File: src/rtl/csr_timer_controller_pkg.sv
// Shared definitions for the CSR timer controller: FSM state encoding,
// control CSR bit layout, default CSR addresses and the control write mask.
package csr_timer_controller_pkg;

    typedef enum logic [1:0] {
        ST_DISABLED = 2'd0,
        ST_ARMED    = 2'd1,
        ST_FIRED    = 2'd2
    } timer_state_t;

    localparam int CTRL_ENABLE      = 0;
    localparam int CTRL_IRQ_ENABLE  = 1;
    localparam int CTRL_PERIODIC    = 2;
    localparam int CTRL_DIVISOR_LSB = 16;
    localparam int CTRL_DIVISOR_W   = 16;

    localparam logic [11:0] DEFAULT_ADDRESS_CONTROL       = 12'h7C0;
    localparam logic [11:0] DEFAULT_ADDRESS_COMPARE_LOWER = 12'h7C1;
    localparam logic [11:0] DEFAULT_ADDRESS_COMPARE_UPPER = 12'h7C2;
    localparam logic [11:0] DEFAULT_ADDRESS_STATUS        = 12'h7C3;
    localparam logic [11:0] DEFAULT_ADDRESS_PERIOD        = 12'h7C4;

    // Writable bits of the control CSR; the periodic bit exists only when
    // auto-reload is built in, everything else reads back as zero.
    function automatic logic [31:0] control_write_mask(input logic periodic_supported);
        logic [31:0] mask;
        mask = '0;
        mask[CTRL_DIVISOR_LSB +: CTRL_DIVISOR_W] = '1;
        mask[CTRL_ENABLE]     = 1'b1;
        mask[CTRL_IRQ_ENABLE] = 1'b1;
        mask[CTRL_PERIODIC]   = periodic_supported;
        return mask;
    endfunction

endpackage

File: src/rtl/csr_timer_prescaler.sv
// Prescaler for the CSR timer: emits a one-cycle count strobe every
// (divisor+1) enabled cycles. Disabling or a divisor rewrite restarts it.
module csr_timer_prescaler
    import csr_timer_controller_pkg::*;
#(
    parameter int DIVISOR_W = CTRL_DIVISOR_W
) (
    input  logic                 clk,
    input  logic                 rst,
    input  logic                 enable,
    input  logic                 restart,
    input  logic [DIVISOR_W-1:0] divisor,
    output logic                 count
);

    logic [DIVISOR_W-1:0] counter;

    // Count enabled cycles; strobe and wrap when the divisor is reached.
    always_ff @(posedge clk) begin
        if (!rst) begin
            counter <= '0;
            count   <= 1'b0;
        end else if (!enable || restart) begin
            counter <= '0;
            count   <= 1'b0;
        end else if (counter == divisor) begin
            counter <= '0;
            count   <= 1'b1;
        end else begin
            counter <= counter + 1'b1;
            count   <= 1'b0;
        end
    end

endmodule

File: src/rtl/csr_timer_controller.sv
// CSR timer controller: control/compare/status CSRs, 64-bit compare against
// the timer value and the interrupt FSM. The optional periodic auto-reload
// (period CSR, control bit 2) is built only when TIMER_AUTO_RELOAD_EN is
// defined.
module csr_timer_controller
    import csr_timer_controller_pkg::*;
#(
    parameter logic [11:0] ADDRESS_CONTROL       = DEFAULT_ADDRESS_CONTROL,
    parameter logic [11:0] ADDRESS_COMPARE_LOWER = DEFAULT_ADDRESS_COMPARE_LOWER,
    parameter logic [11:0] ADDRESS_COMPARE_UPPER = DEFAULT_ADDRESS_COMPARE_UPPER,
    parameter logic [11:0] ADDRESS_STATUS        = DEFAULT_ADDRESS_STATUS
`ifdef TIMER_AUTO_RELOAD_EN
    ,
    parameter logic [11:0] ADDRESS_PERIOD        = DEFAULT_ADDRESS_PERIOD
`endif
) (
    input  logic        clk,
    input  logic        rst,
    input  logic        csrReadEnable,
    input  logic [11:0] csrReadAddress,
    output logic [31:0] csrReadData,
    output logic        csrRequestOutput,
    input  logic        csrWriteEnable,
    input  logic [11:0] csrWriteAddress,
    input  logic [31:0] csrWriteData,
    input  logic [63:0] timerValue,
    output logic        timerCount,
    output logic        timerInterrupt
);

`ifdef TIMER_AUTO_RELOAD_EN
    localparam logic [31:0] CONTROL_MASK = control_write_mask(1'b1);
`else
    localparam logic [31:0] CONTROL_MASK = control_write_mask(1'b0);
`endif

    logic [31:0]  control;
    logic [31:0]  control_next;
    logic [31:0]  shadow;
    logic [63:0]  compare;
    timer_state_t state;

    logic write_control;
    logic write_lower;
    logic write_upper;
    logic write_status;
    logic enabled_next;
    logic compare_true;
    logic fire;
    logic clear;
    logic read_hit;
    logic [31:0] read_value;

    assign write_control = csrWriteEnable && (csrWriteAddress == ADDRESS_CONTROL);
    assign write_lower   = csrWriteEnable && (csrWriteAddress == ADDRESS_COMPARE_LOWER);
    assign write_upper   = csrWriteEnable && (csrWriteAddress == ADDRESS_COMPARE_UPPER);
    assign write_status  = csrWriteEnable && (csrWriteAddress == ADDRESS_STATUS);

    // The FSM looks at the control value being written this cycle so that
    // dropping enable/irqEnable deasserts the interrupt on the next cycle.
    assign control_next = write_control ? (csrWriteData & CONTROL_MASK) : control;
    assign enabled_next = control_next[CTRL_ENABLE] && control_next[CTRL_IRQ_ENABLE];
    assign compare_true = (timerValue >= compare);
    // An upper commit in the same cycle supersedes the stale compare value.
    assign fire         = (state == ST_ARMED) && enabled_next && compare_true && !write_upper;
    assign clear        = write_upper || (write_status && csrWriteData[0]);

`ifdef TIMER_AUTO_RELOAD_EN
    logic [31:0] period;
    logic        write_period;
    logic        reload;

    assign write_period = csrWriteEnable && (csrWriteAddress == ADDRESS_PERIOD);
    assign reload       = fire && control_next[CTRL_PERIODIC];

    // Period CSR holding the auto-reload increment.
    always_ff @(posedge clk) begin
        if (!rst) begin
            period <= '0;
        end else if (write_period) begin
            period <= csrWriteData;
        end
    end
`endif

    // Control CSR and the lower-half shadow awaiting an upper commit.
    always_ff @(posedge clk) begin
        if (!rst) begin
            control <= '0;
            shadow  <= '0;
        end else begin
            control <= control_next;
            if (write_lower) begin
                shadow <= csrWriteData;
            end
        end
    end

    // Compare register: atomic 64-bit commit on upper write, optional reload.
    always_ff @(posedge clk) begin
        if (!rst) begin
            compare <= '1;
        end else if (write_upper) begin
            compare <= {csrWriteData, shadow};
`ifdef TIMER_AUTO_RELOAD_EN
        end else if (reload) begin
            compare <= compare + {32'b0, period};
`endif
        end
    end

    // Interrupt FSM with a registered level interrupt output.
    always_ff @(posedge clk) begin
        if (!rst) begin
            state          <= ST_DISABLED;
            timerInterrupt <= 1'b0;
        end else if (!enabled_next) begin
            state          <= ST_DISABLED;
            timerInterrupt <= 1'b0;
        end else begin
            case (state)
                ST_DISABLED: begin
                    state          <= ST_ARMED;
                    timerInterrupt <= 1'b0;
                end
                ST_ARMED: begin
                    if (fire) begin
                        state <= ST_FIRED;
                    end
                    timerInterrupt <= fire;
                end
                ST_FIRED: begin
                    if (clear) begin
                        state          <= ST_ARMED;
                        timerInterrupt <= 1'b0;
                    end else begin
                        timerInterrupt <= 1'b1;
                    end
                end
                default: begin
                    state          <= ST_DISABLED;
                    timerInterrupt <= 1'b0;
                end
            endcase
        end
    end

    csr_timer_prescaler #(
        .DIVISOR_W(CTRL_DIVISOR_W)
    ) u_prescaler (
        .clk    (clk),
        .rst    (rst),
        .enable (control[CTRL_ENABLE]),
        .restart(write_control),
        .divisor(control[CTRL_DIVISOR_LSB +: CTRL_DIVISOR_W]),
        .count  (timerCount)
    );

    // CSR read decode; returns registered (pre-write) values.
    always_comb begin
        read_hit   = 1'b0;
        read_value = '0;
        if (csrReadAddress == ADDRESS_CONTROL) begin
            read_hit   = 1'b1;
            read_value = control;
        end else if (csrReadAddress == ADDRESS_COMPARE_LOWER) begin
            read_hit   = 1'b1;
            read_value = compare[31:0];
        end else if (csrReadAddress == ADDRESS_COMPARE_UPPER) begin
            read_hit   = 1'b1;
            read_value = compare[63:32];
        end else if (csrReadAddress == ADDRESS_STATUS) begin
            read_hit   = 1'b1;
            read_value = {30'b0, (state == ST_ARMED), (state == ST_FIRED)};
`ifdef TIMER_AUTO_RELOAD_EN
        end else if (csrReadAddress == ADDRESS_PERIOD) begin
            read_hit   = 1'b1;
            read_value = period;
`endif
        end
    end

    assign csrRequestOutput = csrReadEnable && read_hit;
    assign csrReadData      = csrRequestOutput ? read_value : 32'b0;

endmodule
File: config.mk
export PLATFORM = asap7
export DESIGN_NAME = csr_timer_controller
export DESIGN_NICKNAME = d
export VERILOG_FILES = /design/src/rtl/csr_timer_controller_pkg.sv /design/src/rtl/csr_timer_prescaler.sv /design/src/rtl/csr_timer_controller.sv
export SDC_FILE = /design/constraint.sdc
export NUM_CORES = 1
export LEC_CHECK = 0
export BUFFER_PORTS_ARGS = -buffer_cell BUFx4_ASAP7_75t_R
export CAP_MARGIN = 20
export CORE_AREA = 1 1 18.1 18.3
export CORNER = BC
export DETAILED_ROUTE_END_ITERATION = 8
export DIE_AREA = 0 0 19.1 19.3
export PLACE_DENSITY_LB_ADDON = 0.2
export REMOVE_ABC_BUFFERS = 1
export SYNTH_ARGS = -nofsm -noshare
export SYNTH_HDL_FRONTEND = slang
export SYNTH_HIERARCHICAL = 1
export SYNTH_MINIMUM_KEEP_SIZE = 0
export SYNTH_SLANG_ARGS = --single-unit
File: constraint.sdc
# times in ps, capacitances in fF
create_clock -name clk -period 770 [get_ports clk]
set_clock_uncertainty 20 [all_clocks]
set_input_delay 231 -clock clk [delete_from_list [all_inputs] [get_ports clk]]
set_output_delay 231 -clock clk [all_outputs]
set_load 5 [all_outputs]
==> impl_summary.md, run 1 <==
Outcome
The run finished with clean final reports.

Critical path
The critical path in this run is classified as input port to output pin. The startpoint identified for the worst register-to-register timing path is compare[62]$_SDFFE_PN1P_. The required time reported for the critical path endpoint is 519 ps. Data on the critical path arrives at its endpoint at 496 ps. The category of the worst setup path capture point is an output pin. The worst reg2reg path endpoint is state[0]$_SDFFE_PN0P_. For flop-to-flop paths, the worst setup slack is 498 ps. Measured in cells, the most critical reg-to-reg path has a length of 8. STA classifies the critical path startpoint as an input port. The maximum net fanout on the critical path is 18.

Synthesis
The count of unique library cells instantiated by Yosys is 46. The leading cell type by number of instances after synthesis is DFFHQNx1_ASAP7_75t_R. During synthesis, Yosys emitted a total of 33 warnings. The commonest cells after synthesis are DFFHQNx1_ASAP7_75t_R (134), NAND2x1_ASAP7_75t_R (129), AO21x1_ASAP7_75t_R (77).

The leading register cell type out of synthesis is DFFHQNx1_ASAP7_75t_R. The instance count of the mapped netlist is between 800 and 900. The share of synthesized registers carrying an async set or reset is 0%. DFFHQNx1_ASAP7_75t_R takes more of the synthesized area than any other cell. In this run, synthesis produced a sequential element count of 134. The synthesized netlist occupies a cell area of between 100 and 150 um2. By area the synthesized netlist is led by DFFHQNx1_ASAP7_75t_R (34%), NAND2x1_ASAP7_75t_R (9.8%), OA211x2_ASAP7_75t_R (6.6%).

The synthesized area per cell is around 0.13 um2. In this run the biggest area consumer among cell types represents 33.9% of the synthesized area. The share of the yosys chip area belonging to registers is 33.9%.

Power
The power density relative to cell area is 4660 mW/mm2. The cell-internal power is 489 uW. In this run the static leakage power is 0.0972 uW. The clock network is responsible for about half of the overall power. The switching power summed over all nets is 160 uW. The portion of total power attributed to combinational logic is 8.2%. The sum of internal, switching and leakage power is 648 uW. The maximum vdd drop is 1.57 mV.

The sequential fraction of design power is 40.4%. The proportion of total power due to net switching is 24.6%.

Drt
The detail-routed via count per cell is approximately 7.4. The number of iterations in the first detailed-routing pass is 4. After detailed routing, the average wire length per cell comes to between 2 and 2.5 um.

Wires add up to 2.74 mm. The remaining routing DRC violations is 0. Summing over every cut layer, the via total after detailed routing is 8524. The starting DRC count in detailed routing is 210. The number of nets with antenna violations after routing is 0.

Timing
Hold is met by 21.4 ps. The maximum clock frequency is ~1300 MHz. The fraction of the cycle the final worst path needs is between 90% and 100%. The number of endpoints with negative hold slack in the final report is 0. The setup-violating endpoint count in the final report is 0. The worst-margin pin slew is 247 ps.

The number of slew-limit violations in the final report is 0. Summed over all failing endpoints, the final setup total negative slack is 0 ps. Measured against its own limit, the worst slew margin works out to 22.8%. Subtracting the final worst setup slack from the clock period gives 747 ps. Setup repair after global routing left no endpoint under its margin.

Die
roughly 160 I/O pins were placed. The effective utilization at floorplan is 39.8%. In this run the horizontal extent of the chip is between 15 and 20 um. The die is 19.3 um tall. The area enclosed by the die boundary is 369 um2. The placement row count is 63. The core region is 290 um2.

Finish
The number of nets at the end of the flow is 1130. In the final layout, the multi-input gates occupy 71.0 um2. The synthesis-to-layout area growth is 20.5%. The antenna diode count is 0. Of the cells placed in the final design, the portion with a size suffix greater than 1 is 43.7%. The finished layout holds 1145 standard cells, fillers aside. Fill cells in the final layout number between 1500 and 2000. The post-route core utilization is ~48%. Summing all flip-flop and latch instances after layout gives 39.1 um2.

Clocking
The clock-pin slew of the registers on the worst-case setup and hold paths is 13 ps. The clock root buffer is BUFx4_ASAP7_75t_R. The number of buffers between clock root and the deepest sink is 2. Once the clock tree was built, the resizer swapped 0 gates to a different size. The depth of the CTS H-tree is 4. At the later pin of the worst-skew pair, clock insertion delay measures around 67 ps. The CTS tree is done. The TritonCTS sink count is 134. The number of buffers added by the clock tree synthesis step is 17.

The number of buffers inserted by hold repair at cts is 0. After clock tree synthesis, the setup repair step added 0 buffers.

GRT
The total routing resource utilization after global routing is under 10%. The global-route wire length before repair is between 4 and 5 mm. Entering global routing, the biggest net connects 82 pins. The remaining global-route overflow is 0. The number of global-route vias before repair is 7856.

Hold path
Along the worst hold path, the cell count comes to 2. The worst hold path terminates at compare[14]$_SDFFE_PN1P_. The worst hold path begins at shadow[14]$_SDFFE_PN0P_. The worst min-delay path class is flop to flop.

Placement
The HPWL after detailed placement is between 1.5 and 2 mm. The placer's final routability congestion estimate is between 0.5 and 0.6. The number of placed instances, taps included, is 1113. Buffers placed on the I/O ports in this run total 158.

Flow run
The tool flagged a number of max-cap violations equal to 0.
kinds of logic (layout without fill, tap and decap cells):
kind of cell               Yosys count  after routing  synth area share (%)
xor gates and xnor gates            59             59                  8.24
adders and majority gates            7              7                 0.796
DFF                                134            134                  33.9
AOI/OAI and AO/OA                  243            243                  24.4
and+or+nand+nor                    347            347                  28.0
buffers and inverters               85            229                  4.69
per-stage QoR:
stage	worst slack (ps)	cell area, um2
floorplan	75.5	112
global route	17.2	139
finish	23.3	139
detailed placement	33.4	132
global placement	35.0	132
CTS	32.4	139
layout by cell type, fill, tap and decap left out, types with 24 or more instances in the layout:
cell type             count
AO21x1_ASAP7_75t_R       77
OAI22x1_ASAP7_75t_R      33
NOR2x1_ASAP7_75t_R       51
AND3x1_ASAP7_75t_R       29
XOR2x2_ASAP7_75t_R       24
BUFx4_ASAP7_75t_R       159
AND2x2_ASAP7_75t_R       74
NAND2x1_ASAP7_75t_R     128
OA211x2_ASAP7_75t_R      65
XNOR2x2_ASAP7_75t_R      32
DFFHQNx1_ASAP7_75t_R    134
INVx1_ASAP7_75t_R        34
area by class of cell:
| cell class | count | area share (%) |
|---|---|---|
| multi-input combinational | 656 | 51.1 |
| sequential | 134 | 28.1 |
| timing repair buffer | 162 | 11.9 |
| clock buffer | 21 | 3.53 |
| tap | 126 | 2.64 |
| clock inverter | 11 | 1.69 |
| inverter | 35 | 1.11 |
critical path, cell delays in order:
cell	delay (ps)
BUFx4_ASAP7_75t_R	16
OR4x1_ASAP7_75t_R	28
NOR3x1_ASAP7_75t_R	12
AND5x2_ASAP7_75t_R	49
NAND2x1_ASAP7_75t_R	58
OA22x2_ASAP7_75t_R	35
OAI22x1_ASAP7_75t_R	10
AND2x2_ASAP7_75t_R	19
BUFx4_ASAP7_75t_R	21
power groups by stage:
| stage | logic [uW] | registers [uW] | clock network [uW] |
|---|---|---|---|
| final | 53.1 | 262 | 333 |
| after CTS | 53.4 | 262 | 335 |
| after global routing | 55.3 | 262 | 344 |
| after detailed placement | 53.2 | 271 | 0 |
| after floorplan | 15.9 | 271 | 0 |
| after global placement | 53.1 | 271 | 0 |
state kept, by name, indices dropped and copies added (netlist names):
| register | flops |
|---|---|
| control | 18 |
| state | 2 |
| u_prescaler/counter | 16 |
| timerInterrupt | 1 |
| shadow | 32 |
| compare | 64 |
| u_prescaler/count | 1 |
metal layers:
layer	vias up	routed length, um	track usage [%]
M1	3347	-	-
M2	4654	1130	20.8
M3	417	1310	18.0
M4	106	183	2.48
M5	0	119	2.79
M6	0	0	0
M7	-	0	0
how the worst max path moves through the flow:
stage | start | cells past startpoint | slack, ps | endpoint
floorplan | csrReadAddress[10] | 8 | 75 | csrReadData[0]
global placement | csrReadAddress[10] | 10 | 35 | csrReadData[20]
detailed placement | csrReadAddress[3] | 9 | 33 | csrReadData[24]
CTS | csrReadAddress[3] | 9 | 32 | csrReadData[26]
global route | csrReadAddress[10] | 10 | 17 | csrReadData[24]
finish | csrReadAddress[3] | 9 | 23 | csrReadData[25]
(Power assumes the default switching activity.)
==> run 2, diff against run 1 <==
==> constraint.sdc (replaced) <==
# times in ps, capacitances in fF
create_clock -name clk -period 760 [get_ports clk]
set_clock_uncertainty 20 [all_clocks]
set_input_delay 228 -clock clk [delete_from_list [all_inputs] [get_ports clk]]
set_output_delay 228 -clock clk [all_outputs]
set_load 5 [all_outputs]
==> run 2 against run 1 <==
  * Sequential power barely moved
  * Wire length hardly changed
  * Via count rose by 0.84%
  * Sequential share of layout area rose by 0.059 points
  * Die area stayed put
  * First-iteration DRC count is 9.0% lower
  * Global-route usage is essentially flat
  * Cell count stayed put
  * Sequential cell count unchanged
  * Non-clock buffer count did not move
  * Register-to-register slack worse by 9 ps
  * Clock power decreased by 4%
==> impl_summary.md, run 2 (synthesized netlist as in run 1, its figures left out) <==
Outcome
The flow ran to the end, and the final reports show no timing, DRC or antenna violations.

Drt
The total length of routed M4 wires was 176 um (-3.8%). The detail-routed via count per cell is 7.51 (+0.84%). The average wire per cell in the routed design is 2.39 um (about the same). The wire length on M2 is 1.15 mm (+1.7%). The number of iterations in the first detailed-routing pass is 4 (unchanged).

The total length of routed wires was 2.74 mm (about the same). The starting DRC count in detailed routing is 191 (-9.0%). The total number of vias is 8596 (+0.84%). The number of nets with antenna violations after routing was 0 (unchanged). The remaining routing DRC violations came to 0 (unchanged). The length of routed M3 wiring came to 1.30 mm (-0.53%).

Timing
The maximum clock frequency is 1370 MHz. The worst-case setup margin in the final layout is 28.2 ps (+4.88 ps). The worst slew margin relative to its limit is 26.6% (+3.8 points). The setup-violating endpoint count in the final report was 0 (unchanged).

The number of endpoints with negative hold slack in the final report is 0 (unchanged). The final-layout setup total negative slack was 0 ps (unchanged). The worst hold margin came to 23.1 ps (+1.73 ps). The final period demand of the worst path is around 730 ps.

Setup repair after global routing left no endpoint under its margin. The number of slew-limit violations in the final report is 0 (unchanged). Of the available clock period, the critical path in the final layout requires 96.3%. The worst-margin pin slew came to 235 ps (-12.3 ps).

Critical path
The kind of cell adding the most delay to the critical path is simple AND/OR/NAND/NOR gates. The register-to-register setup slack was 489 ps (-9 ps). By instance count, the cell type seen most on the critical path is BUFx4_ASAP7_75t_R. The worst-path cell with the longest stage delay is NAND2x1_ASAP7_75t_R. The critical path buffer and inverter count was 3 (+1). The category of the worst setup path capture point is an output pin. The depth of the most critical reg-to-reg path is 8 (unchanged). The critical path launch point type is an input port. The critical path goes through BUFx4, INVx1, OR4x1, NOR3x1, AND5x2, NAND2x1, OA22x2, OAI22x1, AND2x2, BUFx4. The source of the worst register-to-register timing path is compare[63]$_SDFFE_PN1P_.

The critical path depth is 10 (+1). The critical setup path kind is input port to output pin. The required time reported for the critical path endpoint is 512 ps (-7 ps). The critical path data arrival time is 484 ps (-12 ps). The maximum net fanout on the critical path is 18 (unchanged). The delay of the slowest critical-path stage is 54 ps (-4 ps). The worst reg2reg path endpoint is state[0]$_SDFFE_PN0P_.

Finish
The filler cell count is 1530 (+0.86%). The largest registers in the layout are compare: 64 flops, shadow: 32 flops, control: 18 flops. Leaving out fill and tap cells, the most frequent cells in the layout are BUFx4_ASAP7_75t_R (159), DFFHQNx1_ASAP7_75t_R (134), NAND2x1_ASAP7_75t_R (128). The antenna diode count came to 0 (unchanged). Compared with the post-synthesis result, the final layout area differs by 20.2%. Counting flops per register, the top entry is compare. The number of nets at the end of the flow is 1130 (unchanged). The flip-flop count of the largest register after layout came to 64 (unchanged). The total area of multi-input combinational cells is 71.0 um2 (unchanged).

The sequential standard cell area was 39.1 um2 (unchanged). Leaving out fill and tap cells, the most frequent cell in the layout is BUFx4_ASAP7_75t_R. The fraction of layout cells with a size suffix above 1 came to 43.7% (unchanged).

The final cell area excluding filler cells is 139 um2 (-0.21%).

Die
The die boundary width is 19.1 um (unchanged). The placement row count is 63 (unchanged). The effective utilization at floorplan is 39.8% (unchanged). The y dimension of the die is 19.3 um (unchanged). The I/O pin total is 159 (unchanged). The area enclosed by the die boundary is 369 um2 (unchanged). The placeable core area came to 290 um2 (unchanged).

Power
The power density relative to cell area is 4610 mW/mm2 (-1.1%). The standby leakage power was 0.0968 uW (-0.39%). The maximum vdd drop was 1.69 mV (+7.7%).

Clocking
The number of buffers between clock root and the deepest sink is 2 (unchanged). The number of buffers inserted to repair setup after CTS is 0 (unchanged). The cell sitting at the root of the clock tree is a BUFx4_ASAP7_75t_R. The number of buffers inserted by hold repair at cts came to 0 (unchanged). The clock-pin slew of the registers on the worst-case setup and hold paths is 13 ps (about the same). The clock latency on the worst-skew pair is 63 ps (-4 ps). The depth of the CTS H-tree is 4 (unchanged).

The number of buffers added by the clock tree synthesis step is 17 (unchanged). TritonCTS built the clock tree. The post-cts sizing count is 0 (unchanged).

The TritonCTS sink count is 134 (unchanged).

GRT
The global-route wire length before repair was 4.19 mm (+0.79%). The number of global-route vias before repair is 7954 (+1.2%). The total routing resource utilization after global routing was 9.06% (about the same). The remaining global-route overflow came to 0 (unchanged). The largest net degree at the start of global routing was 92 (+12%).

Placement
The worst setup slack before clock tree synthesis is 30.3 ps (-3.14 ps). The number of I/O port buffers is 158 (unchanged). The half-perimeter wire length of the detailed placement result is 1.98 mm (about the same). The cell area after placement is 132 um2 (unchanged). The placer's final routability congestion estimate is 0.556 (-0.79%).

Hold path
The number of cells on the worst hold path came to 2 (unchanged). In this run the most critical hold path is launched from shadow[0]$_SDFFE_PN0P_. The endpoint of the worst hold path is compare[0]$_SDFFE_PN1P_. The worst min-delay path class is flop to flop.

Flow run
The number of maximum-capacitance constraint violations is 0 (unchanged).
## run 2: changes by cell type in the layout (fill, tap and decap cells not counted), sizes merged
cell and delta:
BUF -1, INV +1
## run 2: stage by stage
step | total power, uW | instances | utilization [%]
floorplan | 291 | 825 | -
global placement | 328 | 1113 | 45.4
detailed placement | 329 | 1113 | 45.4
CTS | 643 | 1145 | 47.8
global route | 652 | 1145 | 47.8
finish | 640 | 1145 | 47.8
## run 2: tightest hold or removal path, cell delays in order (launching register included)
cell,delay (ps)
DFFHQNx1_ASAP7_75t_R,39
AO21x1_ASAP7_75t_R,14
NAND2x1_ASAP7_75t_R,5
## run 2: where the power goes
group / total (uW) / leakage, uW / switching, uW / internal [uW]
sequential: 265 / 0.0195 / 0.0457 / 265
combinational: 53.9 / 0.0718 / 23.8 / 30.0
clock: 321 / 0.00556 / 138 / 183
total: 640 / 0.0968 / 162 / 478
## run 2: worst max path at each step
| stage | startpoint | to | slack [ps] |
|---|---|---|---|
| after floorplan | csrReadAddress[10] | csrReadData[0] | 71 |
| after global placement | csrReadAddress[10] | csrReadData[20] | 31 |
| after detailed placement | csrReadAddress[10] | csrReadData[16] | 30 |
| after CTS | csrReadAddress[10] | csrReadData[16] | 29 |
| after global routing | csrReadAddress[10] | csrReadData[28] | 21 |
| final | csrReadAddress[10] | csrReadData[29] | 28 |
## run 2: area by class of cell
class / instances / area share [%]
sequential: 134 / 28.2
multi-input combinational: 656 / 51.2
tap: 126 / 2.65
clock inverter: 12 / 1.80
clock buffer: 20 / 3.23
inverter: 35 / 1.11
timing repair buffer: 162 / 11.9
## run 2: per-layer routing
layer | global-route usage (%) | vias to the layer above | part of all wire, %
M1 | - | 3349 | -
M6 | 0 | 0 | 0
M4 | 2.55 | 104 | 6.4
M7 | 0 | - | 0
M2 | 20.9 | 4775 | 42
M3 | 18.0 | 368 | 48
M5 | 2.72 | 0 | 4.2
